===== config.mk =====
export PLATFORM = ihp-sg13g2
export DESIGN_NAME = pipe_ctrl_flat
export DESIGN_NICKNAME = d
export VERILOG_FILES = /design/src/rtl/pipe_ctrl_pkg.sv /design/src/rtl/pipe_ctrl_if.sv /design/src/rtl/pipe_ctrl_hazard_det.sv /design/src/rtl/pipe_ctrl.sv /design/src/flat_wrapper.sv
export SDC_FILE = /design/constraint.sdc
export NUM_CORES = 1
export LEC_CHECK = 0
export BUFFER_PORTS_ARGS = -buffer_cell sg13g2_buf_4
export CORE_MARGIN = 25
export CORE_UTILIZATION = 43
export CTS_CLUSTER_DIAMETER = 60
export DETAILED_ROUTE_END_ITERATION = 16
export GPL_ROUTABILITY_DRIVEN = 0
export PLACE_DENSITY = 0.82
export SETUP_SLACK_MARGIN = 0.1
export SYNTH_ARGS = -nofsm -noshare
export SYNTH_HDL_FRONTEND = slang
export SYNTH_SLANG_ARGS = --single-unit

===== constraint.sdc =====
create_clock -name clk -period 1.7 [get_ports clk]
set_clock_uncertainty 0.2 [all_clocks]
set_input_delay 0 -clock clk [delete_from_list [all_inputs] [get_ports clk]]
set_output_delay 0 -clock clk [all_outputs]
set_load 0.01 [all_outputs]

===== src/rtl/pipe_ctrl_pkg.sv =====
// Shared widths, encodings and FSM state type for the pipeline controller.
package pipe_ctrl_pkg;

    localparam int unsigned WORD_ADDR_W = 30;
    localparam int unsigned REG_ADDR_W  = 5;
    localparam int unsigned MEM_OP_W    = 2;
    localparam int unsigned CTRL_OP_W   = 2;
    localparam int unsigned ISA_EXP_W   = 3;

    typedef logic [WORD_ADDR_W-1:0] word_addr_t;
    typedef logic [REG_ADDR_W-1:0]  reg_addr_t;
    typedef logic [MEM_OP_W-1:0]    mem_op_t;
    typedef logic [CTRL_OP_W-1:0]   ctrl_op_t;
    typedef logic [ISA_EXP_W-1:0]   isa_exp_t;

    localparam logic ENABLE   = 1'b1;
    localparam logic DISABLE  = 1'b0;
    localparam logic ENABLE_  = 1'b0;
    localparam logic DISABLE_ = 1'b1;

    localparam mem_op_t MEM_OP_NOP = 2'd0;
    localparam mem_op_t MEM_OP_LDW = 2'd1;
    localparam mem_op_t MEM_OP_STW = 2'd2;

    localparam ctrl_op_t CTRL_OP_NOP  = 2'd0;
    localparam ctrl_op_t CTRL_OP_WRCR = 2'd1;
    localparam ctrl_op_t CTRL_OP_ERET = 2'd2;

    localparam isa_exp_t ISA_EXP_NO_EXP     = 3'd0;
    localparam isa_exp_t ISA_EXP_EXT_INT    = 3'd1;
    localparam isa_exp_t ISA_EXP_UNDEF_INSN = 3'd2;
    localparam isa_exp_t ISA_EXP_OVERFLOW   = 3'd3;
    localparam isa_exp_t ISA_EXP_MISS_ALIGN = 3'd4;

    localparam word_addr_t EXC_VECTOR = '0;

    typedef enum logic [1:0] {
        PIPE_CTRL_RUN  = 2'd0,
        PIPE_CTRL_EXC  = 2'd1,
        PIPE_CTRL_HALT = 2'd2
    } state_e;

    function automatic logic is_load(input mem_op_t op);
        return op == MEM_OP_LDW;
    endfunction

endpackage


===== src/rtl/pipe_ctrl_if.sv =====
// Control bundle between the pipeline registers and pipe_ctrl.
// IntReq exists only when PIPE_CTRL_INT_EN is defined.
interface pipe_ctrl_if;
    import pipe_ctrl_pkg::*;

    logic       IFBusy;
    logic       MemBusy;
    reg_addr_t  RaAddr;
    reg_addr_t  RbAddr;
    logic       RaUse;
    logic       RbUse;
    logic       IDEn;
    mem_op_t    IDMemOp;
    reg_addr_t  IDDstAddr;
    logic       IDGPRWE_;
    logic       BrTaken;
    word_addr_t BrTarget;
    logic       MEMEn;
    word_addr_t MEMPC;
    ctrl_op_t   MEMCtrlOp;
    isa_exp_t   MEMExpCode;
`ifdef PIPE_CTRL_INT_EN
    logic       IntReq;
`endif
    logic       IFStall;
    logic       IDStall;
    logic       EXStall;
    logic       MEMStall;
    logic       IFFlush;
    logic       IDFlush;
    logic       EXFlush;
    logic       MEMFlush;
    logic       PCLoad;
    word_addr_t NewPC;
    word_addr_t EPC;
    isa_exp_t   Cause;
    logic       ExcActive;
    logic       Halt;

    modport master (
`ifdef PIPE_CTRL_INT_EN
        output IntReq,
`endif
        output IFBusy, MemBusy, RaAddr, RbAddr, RaUse, RbUse,
        output IDEn, IDMemOp, IDDstAddr, IDGPRWE_, BrTaken, BrTarget,
        output MEMEn, MEMPC, MEMCtrlOp, MEMExpCode,
        input  IFStall, IDStall, EXStall, MEMStall,
        input  IFFlush, IDFlush, EXFlush, MEMFlush,
        input  PCLoad, NewPC, EPC, Cause, ExcActive, Halt
    );

    modport slave (
`ifdef PIPE_CTRL_INT_EN
        input  IntReq,
`endif
        input  IFBusy, MemBusy, RaAddr, RbAddr, RaUse, RbUse,
        input  IDEn, IDMemOp, IDDstAddr, IDGPRWE_, BrTaken, BrTarget,
        input  MEMEn, MEMPC, MEMCtrlOp, MEMExpCode,
        output IFStall, IDStall, EXStall, MEMStall,
        output IFFlush, IDFlush, EXFlush, MEMFlush,
        output PCLoad, NewPC, EPC, Cause, ExcActive, Halt
    );

endinterface


===== src/rtl/pipe_ctrl_hazard_det.sv =====
// Load-use comparator: the load sitting in ID/EX writes a register the IF/ID instruction reads.
module hazard_det
    import pipe_ctrl_pkg::*;
(
    input  reg_addr_t RaAddr,
    input  reg_addr_t RbAddr,
    input  logic      RaUse,
    input  logic      RbUse,
    input  logic      IDEn,
    input  mem_op_t   IDMemOp,
    input  reg_addr_t IDDstAddr,
    input  logic      IDGPRWE_,
    output logic      LoadUse
);

    logic ra_hit;
    logic rb_hit;

    always_comb begin
        ra_hit  = RaUse && (RaAddr == IDDstAddr);
        rb_hit  = RbUse && (RbAddr == IDDstAddr);
        LoadUse = IDEn && is_load(IDMemOp) && (IDGPRWE_ == ENABLE_) && (ra_hit || rb_hit);
    end

endmodule


===== src/rtl/pipe_ctrl.sv =====
// Pipeline stall/flush/redirect controller with EPC/Cause exception state.
// Optional external interrupt input enabled by defining PIPE_CTRL_INT_EN.
module pipe_ctrl
    import pipe_ctrl_pkg::*;
(
    input logic       clk,
    input logic       reset_,
    pipe_ctrl_if.slave bus
);

    state_e     state_q, state_d;
    word_addr_t epc_q, epc_d;
    isa_exp_t   cause_q, cause_d;

    // Bit order {IF, ID, EX, MEM}
    logic [3:0] stall;
    logic [3:0] flush;
    logic       pc_load;
    word_addr_t new_pc;

    logic       load_use;
    logic       mem_exc;
    logic       eret;
    logic       int_req;
    isa_exp_t   trap_cause;

    hazard_det u_hazard_det (
        .RaAddr    (bus.RaAddr),
        .RbAddr    (bus.RbAddr),
        .RaUse     (bus.RaUse),
        .RbUse     (bus.RbUse),
        .IDEn      (bus.IDEn),
        .IDMemOp   (bus.IDMemOp),
        .IDDstAddr (bus.IDDstAddr),
        .IDGPRWE_  (bus.IDGPRWE_),
        .LoadUse   (load_use)
    );

`ifdef PIPE_CTRL_INT_EN
    assign int_req = bus.IntReq && bus.MEMEn && (state_q == PIPE_CTRL_RUN);
`else
    assign int_req = 1'b0;
`endif

    assign mem_exc = bus.MEMEn && (bus.MEMExpCode != ISA_EXP_NO_EXP);
    assign eret    = bus.MEMEn && (bus.MEMCtrlOp == CTRL_OP_ERET);

    // ERET outside a handler is an illegal instruction; interrupts rank below real faults.
    always_comb begin
        if (mem_exc)
            trap_cause = bus.MEMExpCode;
        else if (eret)
            trap_cause = ISA_EXP_UNDEF_INSN;
        else
            trap_cause = ISA_EXP_EXT_INT;
    end

    always_comb begin
        state_d = state_q;
        epc_d   = epc_q;
        cause_d = cause_q;
        stall   = '0;
        flush   = '0;
        pc_load = DISABLE;
        new_pc  = EXC_VECTOR;

        if (state_q == PIPE_CTRL_HALT) begin
            stall = '1;
        end else if (bus.MemBusy) begin
            stall = '1;
        end else if (mem_exc || eret || int_req) begin
            if (state_q == PIPE_CTRL_EXC) begin
                if (mem_exc) begin
                    flush   = '1;
                    epc_d   = bus.MEMPC;
                    cause_d = bus.MEMExpCode;
                    state_d = PIPE_CTRL_HALT;
                end else begin
                    flush   = '1;
                    pc_load = ENABLE;
                    new_pc  = epc_q;
                    state_d = PIPE_CTRL_RUN;
                end
            end else begin
                flush   = '1;
                pc_load = ENABLE;
                new_pc  = EXC_VECTOR;
                epc_d   = bus.MEMPC;
                cause_d = trap_cause;
                state_d = PIPE_CTRL_EXC;
            end
        end else if (load_use) begin
            stall = 4'b1100;
            flush = 4'b0010;
        end else if (bus.BrTaken) begin
            pc_load = ENABLE;
            new_pc  = bus.BrTarget;
            flush   = 4'b0100;
        end else if (bus.IFBusy) begin
            stall = 4'b1000;
            flush = 4'b0100;
        end
    end

    always_ff @(posedge clk or negedge reset_) begin
        if (!reset_) begin
            state_q <= PIPE_CTRL_RUN;
            epc_q   <= '0;
            cause_q <= ISA_EXP_NO_EXP;
        end else begin
            state_q <= state_d;
            epc_q   <= epc_d;
            cause_q <= cause_d;
        end
    end

    assign bus.IFStall   = stall[3];
    assign bus.IDStall   = stall[2];
    assign bus.EXStall   = stall[1];
    assign bus.MEMStall  = stall[0];
    assign bus.IFFlush   = flush[3] & ~stall[3];
    assign bus.IDFlush   = flush[2] & ~stall[2];
    assign bus.EXFlush   = flush[1] & ~stall[1];
    assign bus.MEMFlush  = flush[0] & ~stall[0];
    assign bus.PCLoad    = pc_load;
    assign bus.NewPC     = new_pc;
    assign bus.EPC       = epc_q;
    assign bus.Cause     = cause_q;
    assign bus.ExcActive = (state_q == PIPE_CTRL_EXC);
    assign bus.Halt      = (state_q == PIPE_CTRL_HALT);

endmodule


===== src/flat_wrapper.sv =====
// flat-port wrapper written by rule: the top's interface ports become plain ports
module pipe_ctrl_flat import pipe_ctrl_pkg::*;
  (clk, reset_, bus_IFBusy, bus_MemBusy, bus_RaAddr, bus_RbAddr, bus_RaUse, bus_RbUse, bus_IDEn, bus_IDMemOp, bus_IDDstAddr, bus_IDGPRWE_, bus_BrTaken, bus_BrTarget, bus_MEMEn, bus_MEMPC, bus_MEMCtrlOp, bus_MEMExpCode, bus_IFStall, bus_IDStall, bus_EXStall, bus_MEMStall, bus_IFFlush, bus_IDFlush, bus_EXFlush, bus_MEMFlush, bus_PCLoad, bus_NewPC, bus_EPC, bus_Cause, bus_ExcActive, bus_Halt);
  pipe_ctrl_if bus_i ();
  input logic clk;
  input logic reset_;
  input wire logic [$bits(bus_i.IFBusy)-1:0] bus_IFBusy;
  input wire logic [$bits(bus_i.MemBusy)-1:0] bus_MemBusy;
  input wire logic [$bits(bus_i.RaAddr)-1:0] bus_RaAddr;
  input wire logic [$bits(bus_i.RbAddr)-1:0] bus_RbAddr;
  input wire logic [$bits(bus_i.RaUse)-1:0] bus_RaUse;
  input wire logic [$bits(bus_i.RbUse)-1:0] bus_RbUse;
  input wire logic [$bits(bus_i.IDEn)-1:0] bus_IDEn;
  input wire logic [$bits(bus_i.IDMemOp)-1:0] bus_IDMemOp;
  input wire logic [$bits(bus_i.IDDstAddr)-1:0] bus_IDDstAddr;
  input wire logic [$bits(bus_i.IDGPRWE_)-1:0] bus_IDGPRWE_;
  input wire logic [$bits(bus_i.BrTaken)-1:0] bus_BrTaken;
  input wire logic [$bits(bus_i.BrTarget)-1:0] bus_BrTarget;
  input wire logic [$bits(bus_i.MEMEn)-1:0] bus_MEMEn;
  input wire logic [$bits(bus_i.MEMPC)-1:0] bus_MEMPC;
  input wire logic [$bits(bus_i.MEMCtrlOp)-1:0] bus_MEMCtrlOp;
  input wire logic [$bits(bus_i.MEMExpCode)-1:0] bus_MEMExpCode;
  output wire logic [$bits(bus_i.IFStall)-1:0] bus_IFStall;
  output wire logic [$bits(bus_i.IDStall)-1:0] bus_IDStall;
  output wire logic [$bits(bus_i.EXStall)-1:0] bus_EXStall;
  output wire logic [$bits(bus_i.MEMStall)-1:0] bus_MEMStall;
  output wire logic [$bits(bus_i.IFFlush)-1:0] bus_IFFlush;
  output wire logic [$bits(bus_i.IDFlush)-1:0] bus_IDFlush;
  output wire logic [$bits(bus_i.EXFlush)-1:0] bus_EXFlush;
  output wire logic [$bits(bus_i.MEMFlush)-1:0] bus_MEMFlush;
  output wire logic [$bits(bus_i.PCLoad)-1:0] bus_PCLoad;
  output wire logic [$bits(bus_i.NewPC)-1:0] bus_NewPC;
  output wire logic [$bits(bus_i.EPC)-1:0] bus_EPC;
  output wire logic [$bits(bus_i.Cause)-1:0] bus_Cause;
  output wire logic [$bits(bus_i.ExcActive)-1:0] bus_ExcActive;
  output wire logic [$bits(bus_i.Halt)-1:0] bus_Halt;
  assign bus_i.IFBusy = bus_IFBusy;
  assign bus_i.MemBusy = bus_MemBusy;
  assign bus_i.RaAddr = bus_RaAddr;
  assign bus_i.RbAddr = bus_RbAddr;
  assign bus_i.RaUse = bus_RaUse;
  assign bus_i.RbUse = bus_RbUse;
  assign bus_i.IDEn = bus_IDEn;
  assign bus_i.IDMemOp = bus_IDMemOp;
  assign bus_i.IDDstAddr = bus_IDDstAddr;
  assign bus_i.IDGPRWE_ = bus_IDGPRWE_;
  assign bus_i.BrTaken = bus_BrTaken;
  assign bus_i.BrTarget = bus_BrTarget;
  assign bus_i.MEMEn = bus_MEMEn;
  assign bus_i.MEMPC = bus_MEMPC;
  assign bus_i.MEMCtrlOp = bus_MEMCtrlOp;
  assign bus_i.MEMExpCode = bus_MEMExpCode;
  assign bus_IFStall = bus_i.IFStall;
  assign bus_IDStall = bus_i.IDStall;
  assign bus_EXStall = bus_i.EXStall;
  assign bus_MEMStall = bus_i.MEMStall;
  assign bus_IFFlush = bus_i.IFFlush;
  assign bus_IDFlush = bus_i.IDFlush;
  assign bus_EXFlush = bus_i.EXFlush;
  assign bus_MEMFlush = bus_i.MEMFlush;
  assign bus_PCLoad = bus_i.PCLoad;
  assign bus_NewPC = bus_i.NewPC;
  assign bus_EPC = bus_i.EPC;
  assign bus_Cause = bus_i.Cause;
  assign bus_ExcActive = bus_i.ExcActive;
  assign bus_Halt = bus_i.Halt;
  pipe_ctrl u_core (.clk(clk), .reset_(reset_), .bus(bus_i));
endmodule

Word-level counts from Yosys, hierarchy flattened
Index checks and enable logic that the tools add are counted.
{"block": "word_totals", "inputBits": 92, "regBits": 35, "out_inout_bits": 74}
{"block": "classes", "n_mux": 34, "bitwise_logic": 11, "eq_ne": 7, "reduce_logical": 12}
{"op": "$mux 30", "n": 9}
{"op": "$mux 4", "n": 11}
{"op": "$mux 3", "n": 4}
{"op": "$eq 5x5->1", "n": 2}
{"op": "$logic_and 1x1->1", "n": 7}
{"op": "$mux 1", "n": 7}
{"op": "$not 1->1", "n": 7}
{"op": "$mux 2", "n": 3}
{"op": "$and 1x1->1", "n": 4}
{"op": "$eq 2x1->1 const B", "n": 2}
{"op": "$eq 2x2->1 const B", "n": 2}
{"op": "$reduce_and 4->1", "n": 1}
{"op": "$reduce_and 3->1", "n": 1}
{"op": "$reduce_bool 3->1", "n": 1}
{"op": "$logic_or 1x1->1", "n": 2}
{"op": "$ne 2x1->1 const B", "n": 1}

Depth between registers and ports, before layout
Gate-level depths: netlist (run 1).
{"block": "logic_depth", "word_depth": 10, "mapped_depth": 7, "depth_no_buf": 6}

Modules after synthesis
From an unflattened synthesis (run 1), not the netlist that was laid out.
{"block": "hier_totals", "cells_unflattened": 234, "hier_area_um2": 3724.9}
{"mod": "pipe_ctrl", "seq_area_each_um2": 1714.6, "cells_each": 216, "area_each_um2": 3503.5, "n_inst": 1}
{"mod": "hazard_det", "seq_area_each_um2": 0.0, "cells_each": 18, "area_each_um2": 221.4, "n_inst": 1}

Worst setup path before layout (run 1)
Ideal clock, no wire load.
{"block": "synth_path", "path_type": "register to register", "startpoint": "reg u_core.state_q[1]", "endpoint": "reg u_core.epc_q[10], in the netlist u_core.bus.EPC[10]", "path_buffers": 1, "setup_slack_ns": 0.350, "synth_period_minus_slack_ns": 1.350, "required_time_ns": 1.378, "setup_time_ns": 0.122, "stages_incl_launch_ff": 7, "arrival_ns": 1.029, "path_cell_list": "dfrbpq_1 > nor2b_2 > nor2_2 > inv_4 > nor3_2 > buf_8 > mux2_1"}
{"block": "synth_between", "elab_chain_cells": 3, "elab_cells_between_ends": 6}
{"item": "start: declaration", "line_no": "pipe_ctrl.sv:11", "text": "state_e state_q, state_d;"}
{"item": "start signal: assignment", "line_no": "pipe_ctrl.sv:111", "text": "state_q <= state_d;"}
{"item": "$eq 2x2->1"}
{"item": "net bus_Halt", "line_no": "flat_wrapper.sv:36", "text": "output wire logic [$bits(bus_i.Halt)-1:0] bus_Halt;"}
{"item": "$not 1->1 (no line)"}
{"item": "$reduce_and 4->1 (no line)"}
{"item": "end signal: assignment", "line_no": "pipe_ctrl.sv:112", "text": "epc_q <= epc_d;"}
{"item": "end: declaration", "line_no": "pipe_ctrl.sv:12", "text": "word_addr_t epc_q, epc_d;"}
The timed path passes the listed nets, and every way through them passes these cells.
A chain may end at the register's enable or synchronous reset.

Final worst setup path (run 1)
{"block": "layout_path", "startpoint": "reg u_core.state_q[1]", "endpoint": "reg u_core.epc_q[19], in the netlist u_core.bus.EPC[19]"}
{"block": "layout_between", "elab_chain_cells": 3, "elab_cells_between_ends": 6}
{"item": "$eq 2x1->1 or $eq 2x2->1 (tied branches)", "line_no": "pipe_ctrl.sv:72, pipe_ctrl.sv:67"}
{"item": "$ne 2x1->1 (no line) or $not 1->1 (tied branches)"}
{"item": "$reduce_and 4->1 (no line)"}
Several ways; a longest one is shown, not always the timed one.

==> key figures, run 1 <==
Pwr
  – Max rail drop VDD: 5.04 mV
  – Leakage Power: approximately 170 nW
  – Total Power: 0.00362 W
  – Pwr dens: slightly above 500 nW/um^2

STA
  – Min Tclk post-route: 1.55 ns
  – Sum Neg Setup Slack: 0 ns
  – Max-fanout violation count: 0
  – Rel. slew slack: approximately nine tenths
  – Max-slew violations: 0
  – Fmax: 647 MHz
  – RSZ-0062 raised after global routing: yes
  – Worst slew pin tran: 0.273 ns
  – Fin crit share: 90.9%
  – Fin. Hold Viols: 0
  – Final setup violation count: 0

Logic synthesis
  – Syn Nets: 320
  – Cells after synthesis: approximately 230
  – Cell variety after synth: 30
  – Post-Syn Area per Cell: 16.2 sq um
  – Synth top area share: 46.3%
  – Yosys warns: 1
  – Synth area leaders: dfrbpq_1 46%, mux2_1 13%, o21ai_1 8.8%, nand2_1 6.7%, inv_1 5.3%
  – Sequential element share of the synthesized area: 46.3%
  – Main synth FF type: dfrbpq_1
  – Area leader, netlist: dfrbpq_1
  – Post-Syn Area: ~3700 sq um
  – FF+latch count, synth: 35

Global route
  – Largest net degree at the start of global routing: 9
  – Initial antenna violation count: 0
  – First-pass GRT wire length: 19.6 mm
  – Number of global-route vias before repair: 2467
  – Grt total ovfl: 0
  – GRT Util Overall: 9.21%

Clock network
  – Worst skew pair latency: approximately 0.22 ns
  – Clock Sinks: 35
  – Clock-pin slew on the worst setup and hold paths: 0.04 ns
  – CTS tree: built
  – CTS buffer count: 9
  – Root Driver: buf_4
  – Longest Clk Path Bufs: 2
  – H-tree Lvls: 3

Worst setup path
  – Critical R2R Launch: u_core.state_q[1]
  – Max FO, Critical Path: 6
  – Worst path required time: 1.61 ns
  – WP data arrival: 1.45 ns
  – CP top delay family: buffers and inverters
  – Crit-path cells: nor2b_2 -> nor2_2 -> inv_4 -> nor3_2 -> mux2_1 -> dlygate4sd3_1
  – Buf+Inv Stages, Crit Path: 2
  – Critical path's slowest cell: dlygate4sd3_1
  – Worst Setup SP: u_core.state_q[1]
  – Setup crit start kind: register
  – Reg2reg setup slack: 0.15 ns
  – CP Class: register to register
  – Worst setup EP type: register
  – Max incr delay on CP: 0.37 ns

Placed design
  – DP Wirelength: 11.0 mm
  – Port-buffer cells: around 170

Route
  – Vias/cell: roughly 5.2
  – Wl on Metal2: around 7.3 mm
  – First-pass DRT Iterations: 4
  – WL Metal3: 6.65 mm
  – DRT iter0 DRCs: 236
  – WL Metal4: 428 um
  – DRC errors left: 0
  – DRT antenna net count: 0
  – Via count: between 2000 and 2500
  – Final wirelength: about 14 mm
  – WL/cell: 30.5 um

Floorplan
  – I/O pin cnt: 166
  – Tap cells: 0
  – Full die area: 20400 sq um
  – Die height: 143 um
  – Row cnt: 24
  – CORE AREA: between 8000 and 9000 sq um
  – Initial Util: 44.3%
  – Die W: 143 um

Finish
  – Layout area overhead: 92.9%
  – Post-layout net count: 559
  – Inserted Diodes: 0
  – Share of cells above drive strength 1: 42.3%

Outcome
  – Outcome: completed

Worst hold path
  – HP Start: bus_BrTarget[21]
  – Hold Path Class: input port to primary output

Run
  – Max Cap Viol: 0
[per-stage QoR]
stage	util [%]	instances	instance area (sq um)	hold WS (ns)	setup WS [ns]
6_report	85.4	470	7140	0.0252	0.154
5_1_grt	85.4	470	7140	0.0406	0.0757
4_1_cts	83.2	459	6960	0.000170	0.100
3_5_place_dp	73.2	403	6120	-0.0220	0.239
3_3_place_gp	73.2	403	6120	-0.0128	0.268
2_1_floorplan	-	228	3700	-0.109	0.350
[layout make-up]
type	instances	area [sq um]
timing repair buffer	241	3440
sequential	35	1720
multi-input combinational	143	1620
fill	271	1220
inverter	37	207
clock buffer	9	131
clock inverter	5	27.2
[worst min-delay path, delay by kind of cell]
family,cells,cell delay [ns]
AOI/OAI and AO/OA,1,0.06
buffers and inverters,3,0.17
[cell families (layout without fill, tap and decap cells)]
| logic type | Yosys count | in the layout | synth area share (%) |
|---|---|---|---|
| AO/OA/AOI/OAI | 42 | 42 | 10.4 |
| buffers and inverters | 50 | 292 | 10.1 |
| AND/OR/NAND/NOR | 61 | 61 | 14.4 |
| multiplexers | 30 | 30 | 14.8 |
| flip-flops | 35 | 35 | 46.3 |
| XOR/XNOR | 10 | 10 | 3.92 |
[state kept, by name, indices dropped and copies added, names as in the netlist]
| name | cells |
|---|---|
| u_core.bus.Cause | 3 |
| u_core.state_q | 2 |
| u_core.bus.EPC | 30 |
[routing by layer]
layer / vias to the layer above / part of all wire, % / global-route usage [%]
Metal5: - / 0 / 0
Metal4: 0 / 3.0 / 0
Metal3: 54 / 46 / 15.0
Metal2: 1121 / 51 / 22.7
Metal1: 1252 / - / -
[placed cells by master (no fill, tap or decap), drive strengths merged]
cell	netlist	layout
nor2b	2	2
xnor2	6	6
nand2b	4	4
and4	3	3
dlygate4sd3	0	41
buf	13	209
inv	37	42
or2	1	1
and2	1	1
xor2	4	4
or3	1	1
mux2	30	30
nand3b	1	1
nor2	4	4
a21oi	4	4
nand4	1	1
nand3	3	3
a21o	1	1
nor3	4	4
nand2	34	34
dfrbpq	35	35
a22oi	1	1
o21ai	36	36
nor4	2	2
[path summary, 6_finish.rpt]
check / to / cells after the start
worst max-delay path: u_core.bus.EPC[19] / 6
worst min-delay path: bus_NewPC[21] / 4
worst max register to register: u_core.bus.EPC[19] / 6
worst min register to register: u_core.bus.Cause[0] / 2
max in group asynchronous: u_core.bus.EPC[10] / 4
min in group asynchronous: u_core.bus.EPC[2] / 2
[power breakdown]
part	switching [W]	internal (W)
logic	0.000499	0.000873
registers	0.000207	0.00164
clock network	0.000201	0.000203
total	0.000907	0.00271
[what timing repair did]
action / CTS / global route
gates resized for setup: 4 / 17
setup buffers: 2 / 10
hold buffers: 40 / 1
endpoints found under the setup margin: 27 / 31
pin swaps: 1 / 7
hold endpoints to repair: 47 / 1
[synth_stat cells, types with 3 or more instances]
cell type and n:
mux2_1 27, dfrbpq_1 35, xor2_1 4, nand2b_1 4, inv_1 36, and4_1 3
mux2_2 3, buf_1 5, buf_4 3, nand3_1 3, a21oi_1 4, nand2_1 34
nor3_1 3, o21ai_1 36, buf_8 3, nor2_1 3, xnor2_1 6
(Power assumes the default switching activity.)
==> inputs of run 2 (changes only) <==
--- a/config.mk
+++ b/config.mk
@@ -7,11 +7,12 @@
 export LEC_CHECK = 0
 export BUFFER_PORTS_ARGS = -buffer_cell sg13g2_buf_4
 export CORE_MARGIN = 25
-export CORE_UTILIZATION = 43
+export CORE_UTILIZATION = 44
+export CTS_BUF_LIST = sg13g2_buf_8
 export CTS_CLUSTER_DIAMETER = 60
 export DETAILED_ROUTE_END_ITERATION = 16
 export GPL_ROUTABILITY_DRIVEN = 0
-export PLACE_DENSITY = 0.82
+export PLACE_DENSITY = 0.84
 export SETUP_SLACK_MARGIN = 0.1
 export SYNTH_ARGS = -nofsm -noshare
 export SYNTH_HDL_FRONTEND = slang
==> key figures, run 2 (synthesized netlist as in run 1, its figures left out) <==
Finish
  – Most common cell after layout, fill and taps aside: buf_4
  – Largest register FFs: 30 (unchanged)
  – Most frequent cells in the layout: 167 x buf_4, 41 x inv_1, 38 x dlygate4sd3_1
  – Post-layout net count: 554 (-0.89%)
  – Share of cells above drive strength 1: 42.4% (about the same)
  – Inserted Diodes: 0 (unchanged)
  – Final Non-Filler Cells: 465 (-1.1%)
  – Layout area overhead: 93.4%

Route
  – Final wirelength: 15.1 mm (+5.5%)
  – DRT antenna net count: 0 (unchanged)
  – Via count: 2492 (+2.7%)
  – DRC errors left: 0 (unchanged)
  – WL/cell: 32.5 um (+6.6%)
  – First-pass DRT Iterations: 4 (unchanged)
  – Vias/cell: 5.36 (+3.8%)
  – DRT iter0 DRCs: 260 (+10%)

Worst setup path
  – CP Class: register to register
  – Max incr delay on CP: 0.30 ns (-0.07 ns)
  – Max FO, Critical Path: 7 (+1)
  – Setup crit start kind: register
  – Crit-path cells: nor2b_2 -> nor2_2 -> buf_1 -> inv_4 -> nor3_2 -> buf_1 -> mux2_1
  – Most used cell, CP: buf_1
  – Worst setup EP type: register
  – Critical path's slowest cell: nor3_2
  – Worst path required time: 1.55 ns (-0.06 ns)
  – WP data arrival: 1.40 ns (-0.05 ns)

Placed design
  – DP Wirelength: 11.2 mm (+1.2%)
  – Place WS: 0.234 ns (-0.00496 ns)
  – Port-buffer cells: 165 (unchanged)
  – Placed instance count: 406 (+0.74%)

STA
  – Worst slew pin tran: 0.346 ns (+0.0735 ns)
  – Fin crit share: 91.4% (+0.43 points)
  – Sum Neg Setup Slack: 0 ns (unchanged)
  – Rel. slew slack: 86.2% (-2.9 points)
  – Max-slew violations: 0 (unchanged)
  – Min Tclk post-route: 1.55 ns (+0.00738 ns)
  – Setup ws final: 0.147 ns (-0.00738 ns)
  – RSZ-0062 raised after global routing: yes
  – Final setup violation count: 0 (unchanged)
  – Max-fanout violation count: 0 (unchanged)
  – Fmax: 644 MHz (-0.48%)
  – Fin. Hold Viols: 0 (unchanged)

Clock network
  – Longest Clk Path Bufs: 2 (unchanged)
  – Root Driver: buf_8
  – Worst skew pair latency: 0.17 ns (-0.05 ns)
  – H-tree Lvls: 3 (unchanged)
  – CTS buffer count: 9 (unchanged)
  – Clock Sinks: 35 (unchanged)
  – CTS tree: built
  – Clock-pin slew on the worst setup and hold paths: 0.03 ns (about the same)

Floorplan
  – Initial Util: 46.7% (+2.4 points)
  – Die height: 142 um (-0.74%)
  – Full die area: 20100 sq um (-1.5%)
  – Die W: 142 um (-0.74%)
  – I/O pin cnt: 166 (unchanged)
  – Tap cells: 0 (unchanged)
  – Row cnt: 23 (-4.2%)
  – CORE AREA: 7930 sq um (-5.2%)

Run
  – Max Cap Viol: 0 (unchanged)

Global route
  – Number of global-route vias before repair: 2584 (+4.7%)
  – GRT Util Overall: 10.2% (+0.97 points)
  – First-pass GRT wire length: 21.3 mm (+8.7%)
  – Grt total ovfl: 0 (unchanged)
  – Initial antenna violation count: 0 (unchanged)
  – Largest net degree at the start of global routing: 9 (unchanged)

Pwr
  – Leakage Power: 144 nW (-14%)
  – Max rail drop VDD: 3.64 mV (-28%)
  – Pwr dens: 538 nW/um^2 (+6.1%)

Outcome
  – Outcome: completed

Worst hold path
  – Hold Path Class: input port to register
## run 2: metal layers
| metal | vias to the layer above | routed length (um) | GRT usage [%] |
|---|---|---|---|
| Metal5 | - | 0 | 0 |
| Metal4 | 0 | 484 | 0.349 |
| Metal3 | 76 | 6420 | 15.0 |
| Metal2 | 1170 | 8200 | 26.8 |
| Metal1 | 1246 | - | - |
## run 2: final timing paths
path                       depth (start not counted)             endpoint                 from  slack, ns
setup / recovery                                   7   u_core.bus.EPC[27]    u_core.state_q[1]       0.15
hold / removal                                     5    u_core.state_q[0]          bus_MemBusy      0.003
setup reg to reg                                   7   u_core.bus.EPC[27]    u_core.state_q[1]       0.15
hold reg to reg                                    2  u_core.bus.Cause[0]  u_core.bus.Cause[0]       0.12
max in group asynchronous                          4   u_core.bus.EPC[16]               reset_       0.59
min in group asynchronous                          2  u_core.bus.Cause[1]               reset_       0.20
## run 2: what timing repair did
item,in CTS,in global routing
hold buffers,38,0
pin swaps,1,4
endpoints found under the hold margin,38,0
endpoints found under the setup margin,23,31
gates resized for setup,4,10
setup buffers,1,6
## run 2: critical path, delay by kind of cell, from the launching register on
family,cells,cell delay [ns]
AND/OR/NAND/NOR,3,0.50
flip-flops,1,0.18
buffers and inverters,3,0.37
multiplexers,1,0.18
## run 2: metrics by stage
step | total power, W | hold WS, ns | cell area, sq um | util, %
final | 0.00385 | 0.00303 | 7160 | 90.3
after global routing | 0.00403 | 0.0223 | 7160 | 90.3
after CTS | 0.00381 | 0.0282 | 7060 | 89.1
after detailed placement | 0.00312 | -0.0135 | 6190 | 78.0
after global placement | 0.00309 | -0.0179 | 6190 | 78.0
after floorplan | 0.00226 | -0.109 | 3700 | -
## run 2: report_power, final
group | switching (W) | internal, W
Sequential | 0.000212 | 0.00164
Clock | 0.000240 | 0.000397
Combinational | 0.000503 | 0.000862
Total | 0.000956 | 0.00290
## run 2: layout make-up
class | instances | area (sq um)
Sequential cell | 35 | 1710
Clock inverter | 5 | 27.2
Multi-Input combinational cell | 143 | 1630
Timing Repair Buffer | 236 | 3370
Fill cell | 218 | 766
Clock buffer | 9 | 212
Inverter | 37 | 207
